===== config.mk =====
export PLATFORM = ihp-sg13g2
export DESIGN_NAME = uart_tx_arbiter
export DESIGN_NICKNAME = d
export VERILOG_FILES = /design/src/rtl/uart_pkg.sv /design/src/rtl/uart_tx_arbiter_rr_picker.sv /design/src/rtl/uart_tx_arbiter.sv
export SDC_FILE = /design/constraint.sdc
export NUM_CORES = 1
export LEC_CHECK = 0
export CORE_MARGIN = 20
export CORE_UTILIZATION = 58
export DETAILED_ROUTE_END_ITERATION = 6
export DONT_BUFFER_PORTS = 1
export MAX_ROUTING_LAYER = Metal4
export PLACE_DENSITY = 0.84
export RECOVER_POWER = 50
export SYNTH_ARGS = -nofsm -noshare
export SYNTH_HDL_FRONTEND = slang
export SYNTH_SLANG_ARGS = --single-unit

===== constraint.sdc =====
create_clock -name i_clk -period 1.3 [get_ports i_clk]
set_input_delay 0.195 -clock i_clk [delete_from_list [all_inputs] [get_ports i_clk]]
set_output_delay 0.195 -clock i_clk [all_outputs]
set_load 0.02 [all_outputs]

===== src/rtl/uart_pkg.sv =====
// uart_pkg: FSM states and parity-type constants shared by the UART TX arbiter.
package uart_pkg;
    typedef enum logic [1:0] {IDLE, LAUNCH, WAIT_START, WAIT_END} arb_state_t;
    localparam logic PAR_EVEN = 1'b0;
    localparam logic PAR_ODD  = 1'b1;
endpackage


===== src/rtl/uart_tx_arbiter_rr_picker.sv =====
// rr_picker: round-robin pick of the first active request at or after i_ptr.
module rr_picker #(
    parameter int NUM_REQ = 4
) (
    input  logic [NUM_REQ-1:0]         i_req,
    input  logic [$clog2(NUM_REQ)-1:0] i_ptr,
    output logic [NUM_REQ-1:0]         o_onehot,
    output logic [$clog2(NUM_REQ)-1:0] o_idx,
    output logic                       o_any
);
    localparam int IW = $clog2(NUM_REQ);

    always_comb begin
        int j;
        o_onehot = '0;
        o_idx    = '0;
        o_any    = 1'b0;
        j        = 0;
        for (int k = 0; k < NUM_REQ; k++) begin
            j = int'(i_ptr) + k;
            j = (j >= NUM_REQ) ? j - NUM_REQ : j;
            if (!o_any && i_req[j]) begin
                o_any       = 1'b1;
                o_onehot[j] = 1'b1;
                o_idx       = IW'(j);
            end
        end
    end
endmodule


===== src/rtl/uart_tx_arbiter.sv =====
// uart_tx_arbiter: round-robin sharing of one UART transmitter among NUM_REQ requesters.
// Define UART_ARB_TIMEOUT_EN to abandon frames whose TX_BUSY never rises.
module uart_tx_arbiter
    import uart_pkg::*;
#(
    parameter int NUM_REQ     = 4,
    parameter int DATA_WIDTH  = 8,
    parameter int TIMEOUT_CYC = 16
) (
    input  logic                          i_clk,
    input  logic                          i_rst_n,
    input  logic [NUM_REQ-1:0]            i_req,
    input  logic [NUM_REQ*DATA_WIDTH-1:0] i_req_data,
    input  logic [NUM_REQ-1:0]            i_req_par_en,
    input  logic [NUM_REQ-1:0]            i_req_par_type,
    output logic [NUM_REQ-1:0]            o_gnt,
    output logic [DATA_WIDTH-1:0]         o_tx_p_data,
    output logic                          o_tx_par_enable,
    output logic                          o_tx_par_type,
    output logic                          o_tx_data_valid,
    input  logic                          i_tx_busy,
    output logic                          o_done,
    output logic [$clog2(NUM_REQ)-1:0]    o_owner,
    output logic                          o_err
);
    localparam int IW = $clog2(NUM_REQ);

    arb_state_t              r_state;
    logic [IW-1:0]           r_ptr;
    logic [IW-1:0]           r_owner;
    logic [NUM_REQ-1:0]      r_gnt;
    logic [DATA_WIDTH-1:0]   r_data;
    logic                    r_par_en;
    logic                    r_par_type;
    logic                    r_valid;
    logic                    r_done;
    logic [NUM_REQ-1:0]      w_onehot;
    logic [IW-1:0]           w_idx;
    logic                    w_any;
    logic [IW-1:0]           w_next_ptr;

    rr_picker #(.NUM_REQ(NUM_REQ)) u_picker (
        .i_req    (i_req),
        .i_ptr    (r_ptr),
        .o_onehot (w_onehot),
        .o_idx    (w_idx),
        .o_any    (w_any)
    );

    assign w_next_ptr = (r_owner == IW'(NUM_REQ - 1)) ? '0 : r_owner + 1'b1;

`ifdef UART_ARB_TIMEOUT_EN
    localparam int CW = $clog2(TIMEOUT_CYC + 1);
    logic [CW-1:0] r_cnt;
    logic          r_err;
    assign o_err = r_err;
`else
    assign o_err = 1'b0;
`endif

    always_ff @(posedge i_clk or negedge i_rst_n) begin
        if (!i_rst_n) begin
            r_state    <= IDLE;
            r_ptr      <= '0;
            r_owner    <= '0;
            r_gnt      <= '0;
            r_data     <= '0;
            r_par_en   <= 1'b0;
            r_par_type <= 1'b0;
            r_valid    <= 1'b0;
            r_done     <= 1'b0;
`ifdef UART_ARB_TIMEOUT_EN
            r_cnt      <= '0;
            r_err      <= 1'b0;
`endif
        end else begin
            r_gnt   <= '0;
            r_valid <= 1'b0;
            r_done  <= 1'b0;
`ifdef UART_ARB_TIMEOUT_EN
            r_err   <= 1'b0;
`endif
            case (r_state)
                IDLE: if (w_any && !i_tx_busy) begin
                    r_gnt      <= w_onehot;
                    r_owner    <= w_idx;
                    r_data     <= i_req_data[w_idx*DATA_WIDTH +: DATA_WIDTH];
                    r_par_en   <= i_req_par_en[w_idx];
                    r_par_type <= i_req_par_type[w_idx];
                    r_state    <= LAUNCH;
                end
                LAUNCH: begin
                    r_valid <= 1'b1;
                    r_state <= WAIT_START;
`ifdef UART_ARB_TIMEOUT_EN
                    r_cnt   <= '0;
`endif
                end
                WAIT_START: begin
                    if (i_tx_busy) r_state <= WAIT_END;
`ifdef UART_ARB_TIMEOUT_EN
                    // Timeout lands exactly TIMEOUT_CYC cycles after the launch pulse.
                    else if (r_cnt == CW'(TIMEOUT_CYC - 1)) begin
                        r_err   <= 1'b1;
                        r_ptr   <= w_next_ptr;
                        r_state <= IDLE;
                    end else r_cnt <= r_cnt + 1'b1;
`endif
                end
                WAIT_END: if (!i_tx_busy) begin
                    r_done  <= 1'b1;
                    r_ptr   <= w_next_ptr;
                    r_state <= IDLE;
                end
                default: r_state <= IDLE;
            endcase
        end
    end

    assign o_gnt           = r_gnt;
    assign o_owner         = r_owner;
    assign o_tx_p_data     = r_data;
    assign o_tx_par_enable = r_par_en;
    assign o_tx_par_type   = r_par_type;
    assign o_tx_data_valid = r_valid;
    assign o_done          = r_done;
endmodule


==> results of run 1 <==
power by group:
part / internal, W / total, W / switching [W]
Clock: 0.0000814 / 0.000219 / 0.000138
Sequential: 0.00125 / 0.00150 / 0.000250
Combinational: 0.000364 / 0.000644 / 0.000279
critical path: cells and delay by family, from the launching register on:
kind	cells	cell delay, ns
compound gates	3	0.30
buf+inv	2	0.25
flops	1	0.23
simple gates	2	0.17
mux	1	0.17
per-layer routing:
metal   track usage  vias to the layer above
Metal1            -                      502
Metal5            -                        -
Metal4            0                        0
Metal3       0.0947                       30
Metal2        0.174                      430
registers in the layout, indices dropped and copies added, names as in the netlist:
signal	cells
r_ptr	2
o_tx_par_type	1
o_tx_data_valid	1
o_done	1
o_gnt	4
o_tx_p_data	8
o_tx_par_enable	1
r_state	2
o_owner	2
per-stage QoR:
| stage | instance area (sq um) | setup WS (ns) | total power [W] | instances | hold WS (ns) |
|---|---|---|---|---|---|
| 3_5_place_dp | 2280 | 0.00934 | 0.00213 | 136 | 0.284 |
| 6_report | 2390 | 0.0637 | 0.00237 | 146 | 0.0849 |
| 5_1_grt | 2390 | 0.00282 | 0.00248 | 146 | 0.0655 |
| 2_1_floorplan | 2270 | 0.137 | 0.00198 | 135 | 0.266 |
| 3_3_place_gp | 2280 | 0.106 | 0.00209 | 136 | 0.275 |
| 4_1_cts | 2340 | 0.00193 | 0.00235 | 143 | 0.0795 |
cell families after synthesis:
kind of cell | Yosys count | share of synthesized area
and+or+nand+nor | 47 | 0.173
AOI/OAI and AO/OA | 29 | 0.126
DFF | 22 | 0.475
muxes | 21 | 0.168
buffers and inverters | 14 | 0.0488
xor gates and xnor gates | 1 | 0.00640
other | 1 | 0.00320
synthesized netlist by cell type (2+ instances only):
cell type,count
nor2b_1,2
buf_1,3
nand2b_1,14
nand2_1,19
and2_1,2
a21oi_1,8
inv_1,7
dfrbpq_1,22
buf_2,3
a22oi_1,10
o21ai_1,10
nor3_1,2
nor2_1,5
mux2_1,21
timing repair:
item                                    4_1_cts  5_1_grt
endpoints found under the hold margin         0        0
endpoints found under the setup margin        1       10
setup buffers                                 0        3
gates resized for setup                       1        6
how the worst min path moves through the flow:
| stage | endpoint | slack (ns) | cells past startpoint |
|---|---|---|---|
| 3_3_place_gp | o_tx_data_valid$_DFF_PN0_ | 0.27 | 1 |
| 6_report | o_gnt[2]$_DFF_PN0_ | 0.08 | 2 |
| 5_1_grt | o_tx_par_type$_DFFE_PN0P_ | 0.07 | 0 |
| 4_1_cts | o_gnt[2]$_DFF_PN0_ | 0.08 | 2 |
| 2_1_floorplan | o_tx_data_valid$_DFF_PN0_ | 0.27 | 1 |
| 3_5_place_dp | o_tx_data_valid$_DFF_PN0_ | 0.28 | 1 |
area by class of cell:
type	count	area, sq um	area share
repair buffers	11	123	0.0517
inverters	7	38.1	0.0160
clock inverters	2	10.9	0.00456
flip-flops and latches	22	1080	0.452
clock buffers	5	45.4	0.0190
multi-input cells	98	1080	0.454
tie cells	1	7.26	0.00304
==> qor.txt, run 1 <==
Status - completed
CP startpoint - r_ptr[1]$_DFFE_PN0P_
First-pass GRT wire length - 7220 microns
DR WL/cell - 33.1 microns
Fin util - 0.680
Largest net degree at the start of global routing - 23
Crit Path Class - flip-flop to flip-flop
Routed wl Metal4 - 182 microns
Initial DRC Count - 38
Max-fanout violation count - 0
Syn Inst Count - 135
Slew headroom - 0.911
Core footprint - 0.00351 sq mm
Worst slew pin tran - 0.223 ns
RSZ-0062 raised after global routing - false
Final Wtd Congestion - 0.767
Total gr overflow - 0
Rows - 15
Seq/Total Area, Yosys - 0.475
Final TNS setup - 0 ns
Metal3 WL post-DR - 1920 microns
Max Clk Rate - 809 MHz
CP Launch Type - flip-flop
Antenna cells - 0
Num Clock Sinks - 22
Ys flop type - dfrbpq_1
I/O pins - 66
Clock skew - 0.00869 ns
Total of max-cap violations - 0
Total CTS buffers - 5
Clk root buf - buf_2
CP max-delay cell - dfrbpq_2
Syn. warnings - 1
Leading post-synthesis cells by cell area - dfrbpq_1 (47%), mux2_1 (17%), nand2_1 (6.1%)
Routed Antenna Nets - 0
DIE HEIGHT - 103 microns
CP Cell Sequence - nand2b_1, a21oi_1, a221oi_1, buf_8, buf_4, mux2_1, a22oi_1, nand2_1
Final wirelength - 4840 microns
Top routing layer in use - Metal4
Net Count, Synth - 182
GRT Util Overall - 0.0902
Min cycle time layout - 1.24 ns
Yosys reg bits - 22
Mapped Area - 0.00227 sq mm
Drt drc - 0
Crit path capture - o_tx_p_data[2]$_DFFE_PN0P_
Share of cells above drive strength 1 - 0.103
Arr. time, crit path - 1.33 ns
Synthesis-to-layout area growth - 5.20%
CTS H-Tree Depth - 2
Fill cell count - 169
CTS clk-pin slew, worst paths - 0.06 ns
Post-synth top area share - 0.475
Final Hold Vio Count - 0
WL Metal2 - 2730 microns
Syn Area/Cell - 16.8 sq um
Initial antenna violation count - 0
CTS tree - built
Die area - 0.0105 sq mm
Setup slack, reg-to-reg - 0.06 ns
Initial Utilization - 0.647
Commonest cells after routing, fill and taps aside - mux2_1 (21), dfrbpq_1 (21), nand2_1 (19)
Max Slew Vio Count - 0
Worst flop-to-flop path endpoint - o_tx_p_data[2]$_DFFE_PN0P_
Reg2reg start - r_ptr[1]$_DFFE_PN0P_
Worst Setup End Kind - flip-flop
Pre-antenna DRT Iters - 4
Synth area leader - dfrbpq_1
Leak - 82.9 nW
Worst-Skew Late Latency - 0.20 ns
Hold Path Class - input port to flip-flop
Fin nets - 193
Fin crit share - 0.951
HPWL Detailed - 3940 microns
Crit-path max cell delay - 0.23 ns
PortBufs - 0
Worst EP required - 1.39 ns
Peak supply drop - 10.0 mV
Number of hold buffers added after CTS - 0
Final Setup Violations - 0
Crit Path Max Fanout - 8
Die Wd - 103 microns
CTS Buffer Depth - 2
PwrDens - 991 mW/mm^2
Worst r2r path cells - 8
Vias in the first global route - 971
Tap cell count - 0
Vias - 962
Via density - 6.59
Worst Min Path Start - i_req[2]
Cell variety after synth - 21
(Power assumes the default switching activity.)
==> inputs of run 2 (changes only) <==
--- a/config.mk
+++ b/config.mk
@@ -5,13 +5,14 @@
 export SDC_FILE = /design/constraint.sdc
 export NUM_CORES = 1
 export LEC_CHECK = 0
-export CORE_MARGIN = 20
-export CORE_UTILIZATION = 58
+export CORE_AREA = 20 20 83 86
 export DETAILED_ROUTE_END_ITERATION = 6
+export DIE_AREA = 0 0 103 106
 export DONT_BUFFER_PORTS = 1
 export MAX_ROUTING_LAYER = Metal4
-export PLACE_DENSITY = 0.84
+export PLACE_DENSITY = 0.83
 export RECOVER_POWER = 50
 export SYNTH_ARGS = -nofsm -noshare
 export SYNTH_HDL_FRONTEND = slang
+export SYNTH_HIERARCHICAL = 1
 export SYNTH_SLANG_ARGS = --single-unit
==> constraint.sdc (replaced) <==
create_clock -name i_clk -period 1.45 [get_ports i_clk]
set_input_delay 0.2175 -clock i_clk [delete_from_list [all_inputs] [get_ports i_clk]]
set_output_delay 0.2175 -clock i_clk [all_outputs]
set_load 0.02 [all_outputs]
==> run 2 against run 1 <==
Effect of this change: total power decreased by 5.4%; cell count down 26%; register-to-register slack improved by 0.05 ns; global-route usage shrank 1.1 points; wire length decreased by 11%; maximum frequency shrank 7.2%; sequential power fell by 8%; area after synthesis fell by 2.3%; first-iteration DRC count rose by 76%; highest routed layer unchanged.
==> qor.txt, run 2 <==
Status - completed
Synth area leader - dfrbpq_1
Initial Utilization - 0.588 (-0.0590)
Total CTS buffers - 5 (unchanged)
DIE HEIGHT - 106 microns (+3.4%)
Number of hold buffers added after CTS - 0 (unchanged)
Post-synth top area share - 0.486 (+0.0112)
Final Setup Violations - 0 (unchanged)
Min cycle time layout - 1.33 ns (+0.0963 ns)
CTS H-Tree Depth - 2 (unchanged)
Ys flop type - dfrbpq_1
Placed Area - 0.00225 sq mm (-1.7%)
Fill cell count - 181 (+7.1%)
Max Slew Vio Count - 0 (unchanged)
Total of max-cap violations - 0 (unchanged)
Hold Slack - 0.118 ns (+0.0331 ns)
Seq/Total Area, Yosys - 0.486 (+0.0112)
Vias - 798 (-17%)
Cell variety after synth - 25 (+19%)
Initial DRC Count - 67 (+76%)
Clock skew - 0.00517 ns (-0.00352 ns)
Die Wd - 103 microns (+0.43%)
Max-fanout violation count - 0 (unchanged)
Worst slew pin tran - 0.286 ns (+0.0626 ns)
Rows - 16 (+1)
Commonest cells after routing, fill and taps aside - dfrbpq_1 (22), mux4_1 (10), inv_1 (7), mux2_2 (7), a21oi_1 (7)
Crit Path Max Fanout - 8 (unchanged)
Post-synth top cells - dfrbpq_1 (22), mux4_1 (10), a21oi_1 (7), mux2_2 (7)
GR Metal2 Demand/Resource - 0.150 (-0.0239)
Final TNS setup - 0 ns (unchanged)
Clk root buf - buf_2
Syn. warnings - 4 (+3)
Worst setup slack after layout - 0.117 ns (+0.0537 ns)
Peak supply drop - 5.92 mV (-41%)
Finished Cell Area - 0.00231 sq mm (-3.3%)
PwrDens - 970 mW/mm^2 (-2.1%)
Share of cells above drive strength 1 - 0.176 (+0.0732)
CTS Buffer Depth - 2 (unchanged)
RSZ-0062 raised after global routing - false
Comb power frac - 0.297 (+0.025)
Net Count, Synth - 144 (-21%)
Max Clk Rate - 750 MHz (-7.2%)
Pre-antenna DRT Iters - 4 (unchanged)
GR peak layer - Metal2
CP Launch Type - flip-flop
CTS tree - built
HPWL Detailed - 3620 microns (-8.1%)
Fin crit share - 0.919 (-0.0319)
Syn Area/Cell - 22.9 sq um (+36%)
Crit Path Class - flip-flop to flip-flop
Final wirelength - 4330 microns (-11%)
GRT Util Overall - 0.0793 (-0.0108)
Internal power - 0.00166 W (-2.5%)
Vias in the first global route - 847 (-13%)
Leading post-synthesis cells by cell area - dfrbpq_1 (49%), mux4_1 (17%), mux2_2 (6.3%)
PortBufs - 0 (unchanged)
Via density - 7.39 (+12%)
Crit-path max cell delay - 0.25 ns (+0.02 ns)
Sequential share of power - 0.616 (-0.019)
Worst EP required - 1.53 ns (+0.14 ns)
Commonest non-fill, non-tap cell in the layout - dfrbpq_1
Max reg flops - 8 (unchanged)
Post-Place Worst Slack - 0.104 ns (+0.0951 ns)
Most frequent cell after synthesis - dfrbpq_1
Antenna cells - 0 (unchanged)
First-pass GRT wire length - 6360 microns (-12%)
CP max-delay cell - a21oi_1
Initial antenna violation count - 0 (unchanged)
Die area - 0.0109 sq mm (+3.8%)
Core footprint - 0.00377 sq mm (+7.5%)
Slew headroom - 0.886 (-0.0250)
Arr. time, crit path - 1.42 ns (+0.09 ns)
Yosys reg bits - 22 (unchanged)
Fin util - 0.612 (-0.0686)
Worst-Skew Late Latency - 0.19 ns (about the same)
Post CTS Setup Buffer Count - 0 (unchanged)
Final Hold Vio Count - 0 (unchanged)
Final Wtd Congestion - 0.825 (+7.6%)
Most common cell on crit path - a21oi_1
Psw - 0.000582 W (-13%)
Tap cell count - 0 (unchanged)
Num Clock Sinks - 22 (unchanged)
CP Cell Sequence - buf_1, nand2b_1, a21oi_1, a21oi_1, buf_8, mux4_1, mux2_2
Metal4 Usage GRT - 0.000920 (+0.000920)
CTS clk-pin slew, worst paths - 0.06 ns (about the same)
Worst Setup End Kind - flip-flop
Post-CTS sizing - 0 (-1)
Switching share of power - 0.260 (-0.0217)
Syn Inst Count - 97 (-28%)
I/O pins - 66 (unchanged)
GR Metal3 Demand/Resource - 0.0846 (-0.0101)
Largest net degree at the start of global routing - 23 (unchanged)
Clock power frac - 0.087 (-0.006)
Mapped Area - 0.00222 sq mm (-2.3%)
DR WL/cell - 40.0 microns (+21%)
Hold Path Class - input port to asynchronous set/reset pin
Total gr overflow - 0 (unchanged)
Leak - 106 nW (+28%)
Drt drc - 0 (unchanged)
Fin nets - 155 (-20%)
Synthesis-to-layout area growth - 4.09%
Routed Antenna Nets - 0 (unchanged)
-- run 2: power groups by stage --
stage	Combinational, W	Sequential, W	Clock, W
5_1_grt	0.000719	0.00140	0.000223
2_1_floorplan	0.000579	0.00134	0
3_3_place_gp	0.000636	0.00139	0
4_1_cts	0.000666	0.00139	0.000204
6_report	0.000665	0.00138	0.000195
3_5_place_dp	0.000666	0.00140	0
-- run 2: cell type report --
class | count | area [sq um] | area share
inverters | 7 | 45.4 | 0.0197
clock inverters | 2 | 10.9 | 0.00472
clock buffers | 5 | 45.4 | 0.0197
repair buffers | 9 | 105 | 0.0456
multi-input cells | 62 | 1020 | 0.440
tie cells | 1 | 7.26 | 0.00314
flip-flops and latches | 22 | 1080 | 0.467
-- run 2: worst paths after layout --
path	startpoint	endpoint	slack, ns	cells after the start
min in group i_clk	i_tx_busy	r_state[0]$_DFFE_PN0P_	0.14	1
max	r_ptr[0]$_DFFE_PN0P_	o_tx_p_data[7]$_DFFE_PN0P_	0.12	7
max reg2reg	r_ptr[0]$_DFFE_PN0P_	o_tx_p_data[7]$_DFFE_PN0P_	0.12	7
max in group asynchronous	i_rst_n	o_gnt[3]$_DFF_PN0_	1.31	0
min reg2reg	r_state[1]$_DFFE_PN0P_	o_tx_data_valid$_DFF_PN0_	0.32	1
min	i_rst_n	o_tx_p_data[4]$_DFFE_PN0P_	0.12	0
-- run 2: kinds of logic (layout without fill, tap and decap cells) --
logic type,Yosys count,after routing,synth area share
multiplexers,22,22,0.276
XOR/XNOR,1,1,0.00655
AO/OA/AOI/OAI,19,19,0.0908
AND/OR/NAND/NOR,20,20,0.0851
other,1,1,0.00327
flip-flops,22,22,0.486
buffers and inverters,12,23,0.0524
-- run 2: per-stage QoR --
stage / power (W) / instances
6_report: 0.00224 / 108
5_1_grt: 0.00234 / 108
4_1_cts: 0.00226 / 108
3_5_place_dp: 0.00207 / 101
3_3_place_gp: 0.00203 / 101
2_1_floorplan: 0.00192 / 97
-- run 2: critical path: cells and delay by family, from the launching register on --
family                 cells  cell delay [ns]
multiplexers               2             0.28
AND/OR/NAND/NOR            1             0.08
AO/OA/AOI/OAI              2             0.33
flip-flops                 1             0.24
buffers and inverters      2             0.29
-- run 2: routing by layer --
layer / vias to the layer above / wire length [microns]
Metal1: 402 / -
Metal2: 366 / 2390
Metal3: 30 / 1810
Metal4: 0 / 129
Metal5: - / 0
==> inputs of run 3 (changes only) <==
--- a/config.mk
+++ b/config.mk
@@ -5,12 +5,12 @@
 export SDC_FILE = /design/constraint.sdc
 export NUM_CORES = 1
 export LEC_CHECK = 0
-export CORE_AREA = 20 20 83 86
+export CORE_MARGIN = 20
+export CORE_UTILIZATION = 55
 export DETAILED_ROUTE_END_ITERATION = 6
-export DIE_AREA = 0 0 103 106
 export DONT_BUFFER_PORTS = 1
 export MAX_ROUTING_LAYER = Metal4
-export PLACE_DENSITY = 0.83
+export PLACE_DENSITY = 0.84
 export RECOVER_POWER = 50
 export SYNTH_ARGS = -nofsm -noshare
 export SYNTH_HDL_FRONTEND = slang
==> constraint.sdc (replaced) <==
create_clock -name i_clk -period 1.2 [get_ports i_clk]
set_input_delay 0.18 -clock i_clk [delete_from_list [all_inputs] [get_ports i_clk]]
set_output_delay 0.18 -clock i_clk [all_outputs]
set_load 0.02 [all_outputs]
==> run 3 against run 2 <==
Effect of this change: the run now ends with setup timing unresolved; maximum frequency rose by 6.0%; first-iteration DRC count fell by 30%; combinational power rose by 20%; register-to-register slack got worse by 0.17 ns; clock power rose by 16%; total power rose by 20%; die area fell by 1.9%; sequential cell count did not move; sequential share of layout area rose by 0.19 points; count of clock-buffer cells in the layout did not move; non-clock buffer count rose by 2; wire length fell by 1.3%; critical endpoint is now o_tx_par_enable$_DFFE_PN0P_; largest cell class unchanged; highest routed layer unchanged.
==> qor.txt, run 3 (synthesis gave the netlist of run 2 again) <==
Clock skew - 0.00635 ns (+0.00119 ns)
Num Clock Sinks - 22 (unchanged)
Antenna cells - 0 (unchanged)
PortBufs - 0 (unchanged)
First-pass GRT wire length - 6290 microns (-1.0%)
Max Clk Rate - 795 MHz (+6.0%)
Status - finished with violations
CTS tree - built
Total gr overflow - 0 (unchanged)
GRT Util Overall - 0.0775 (-0.00179)
Sequential Area - 0.00108 sq mm (+0.34%)
Total power - 0.00269 W (+20%)
Crit Path Class - flip-flop to flip-flop
Worst slew pin tran - 0.226 ns (-0.0601 ns)
Via density - 7.08 (-4.2%)
Max-fanout violation count - 0 (unchanged)
Worst-Skew Late Latency - 0.18 ns (about the same)
Leak - 108 nW (+1.1%)
Initial DRC Count - 47 (-30%)
Max Slew Vio Count - 0 (unchanged)
Failing checks - setup timing
Fin crit share - 1.05 (+0.129)
Final TNS setup - -0.503 ns (-0.503 ns)
PwrDens - 1160 mW/mm^2 (+20%)
Fin nets - 157 (+1.3%)
Worst Setup End Kind - flip-flop
Arr. time, crit path - 1.33 ns (-0.09 ns)
Multi-input gate area - 0.00102 sq mm (unchanged)
Total of max-cap violations - 0 (unchanged)
CTS Buffer Depth - 2 (unchanged)
Drt drc - 0 (unchanged)
Hold Slack - 0.0940 ns (-0.0241 ns)
DIE HEIGHT - 103 microns (-2.4%)
Vias - 779 (-2.4%)
Final wirelength - 4270 microns (-1.3%)
Pre-antenna DRT Iters - 4 (unchanged)
Commonest non-fill, non-tap cell in the layout - dfrbpq_1
CP Launch Type - flip-flop
Initial antenna violation count - 0 (unchanged)
Worst EP required - 1.27 ns (-0.26 ns)
Tap cell count - 0 (unchanged)
Final Setup Violations - 10 (+10)
Core footprint - 0.00380 sq mm (+0.77%)
Number of hold buffers added after CTS - 0 (unchanged)
Placed cells - 102 (+0.99%)
Post-Place Worst Slack - -0.0374 ns (-0.142 ns)
Commonest cells after routing, fill and taps aside - dfrbpq_1 (20), mux4_1 (10), buf_2 (8)
Final Non-Filler Cells - 110 (+1.9%)
Die area - 0.0107 sq mm (-1.9%)
Slew headroom - 0.910 (+0.0240)
Synthesis-to-layout area growth - 4.01% (about the same)
CTS H-Tree Depth - 2 (unchanged)
Die Wd - 103 microns (+0.48%)
Peak supply drop - 5.96 mV (+0.60%)
Fill cell count - 184 (+1.7%)
CTS clk-pin slew, worst paths - 0.06 ns (about the same)
Worst setup slack after layout - -0.0575 ns (-0.175 ns)
Max reg flops - 8 (unchanged)
DR WL/cell - 38.8 microns (-3.1%)
Final Hold Vio Count - 0 (unchanged)
I/O pins - 66 (unchanged)
Largest net degree at the start of global routing - 23 (unchanged)
Min cycle time layout - 1.26 ns (-0.0751 ns)
Final Wtd Congestion - 0.769 (-6.8%)
Rows - 16 (unchanged)
HPWL Detailed - 3590 microns (-0.93%)
Hold Path Class - input port to asynchronous set/reset pin
RSZ-0062 raised after global routing - true
Clk root buf - buf_2
Crit Path Max Fanout - 5 (-3)
Vias in the first global route - 806 (-4.8%)
Total CTS buffers - 5 (unchanged)
Routed Antenna Nets - 0 (unchanged)
Share of cells above drive strength 1 - 0.209 (+0.0332)
Initial Utilization - 0.583 (-0.00448)
-- run 3: final timing paths --
check	start	slack, ns	to	cells past startpoint
min in group i_clk	i_tx_busy	0.12	r_state[0]$_DFFE_PN0P_	1
hold reg to reg	r_state[1]$_DFFE_PN0P_	0.31	o_tx_data_valid$_DFF_PN0_	1
max in group asynchronous	i_rst_n	1.08	o_gnt[2]$_DFF_PN0_	0
setup reg to reg	r_ptr[0]$_DFFE_PN0P_	-0.06	o_tx_par_enable$_DFFE_PN0P_	6
setup / recovery	r_ptr[0]$_DFFE_PN0P_	-0.06	o_tx_par_enable$_DFFE_PN0P_	6
hold / removal	i_rst_n	0.09	o_owner[0]$_DFFE_PN0P_	0
-- run 3: critical path: stages (launching register included) --
cell and delay, ns:
dfrbpq_2 0.20, nand2b_1 0.08, o21ai_1 0.06, a221oi_1 0.23, buf_4 0.20, mux4_1 0.24
mux2_2 0.13
-- run 3: timing repair --
| action | 4_1_cts | 5_1_grt |
|---|---|---|
| pin swaps | 0 | 1 |
| setup buffers | 0 | 1 |
| endpoints found under the hold margin | 0 | 0 |
| setup endpoints to repair | 10 | 10 |
| resized for setup | 2 | 2 |
-- run 3: layer usage --
metal   GRT usage  wire length [microns]  up-vias
Metal1          -                      -      406
Metal2      0.153                   2530      367
Metal3     0.0794                   1730        6
Metal4          0                     13        0
Metal5          -                      0        -
-- run 3: cell type report --
cell class,instances,area share
sequential,22,0.469
clock buffer,5,0.0197
inverter,7,0.0197
multi-input combinational,62,0.441
timing repair buffer,11,0.0433
clock inverter,2,0.00472
tie,1,0.00315
-- run 3: per-stage QoR --
step / utilization / cell area (sq um)
after CTS: 0.602 / 2290
after detailed placement: 0.586 / 2230
final: 0.606 / 2310
after global routing: 0.606 / 2310
after floorplan: - / 2230
after global placement: 0.586 / 2230
-- run 3: where the power goes --
part           internal (W)  total [W]  switching [W]
Clock             0.0000882   0.000226       0.000138
Sequential          0.00139    0.00166       0.000276
Combinational      0.000516   0.000798       0.000282
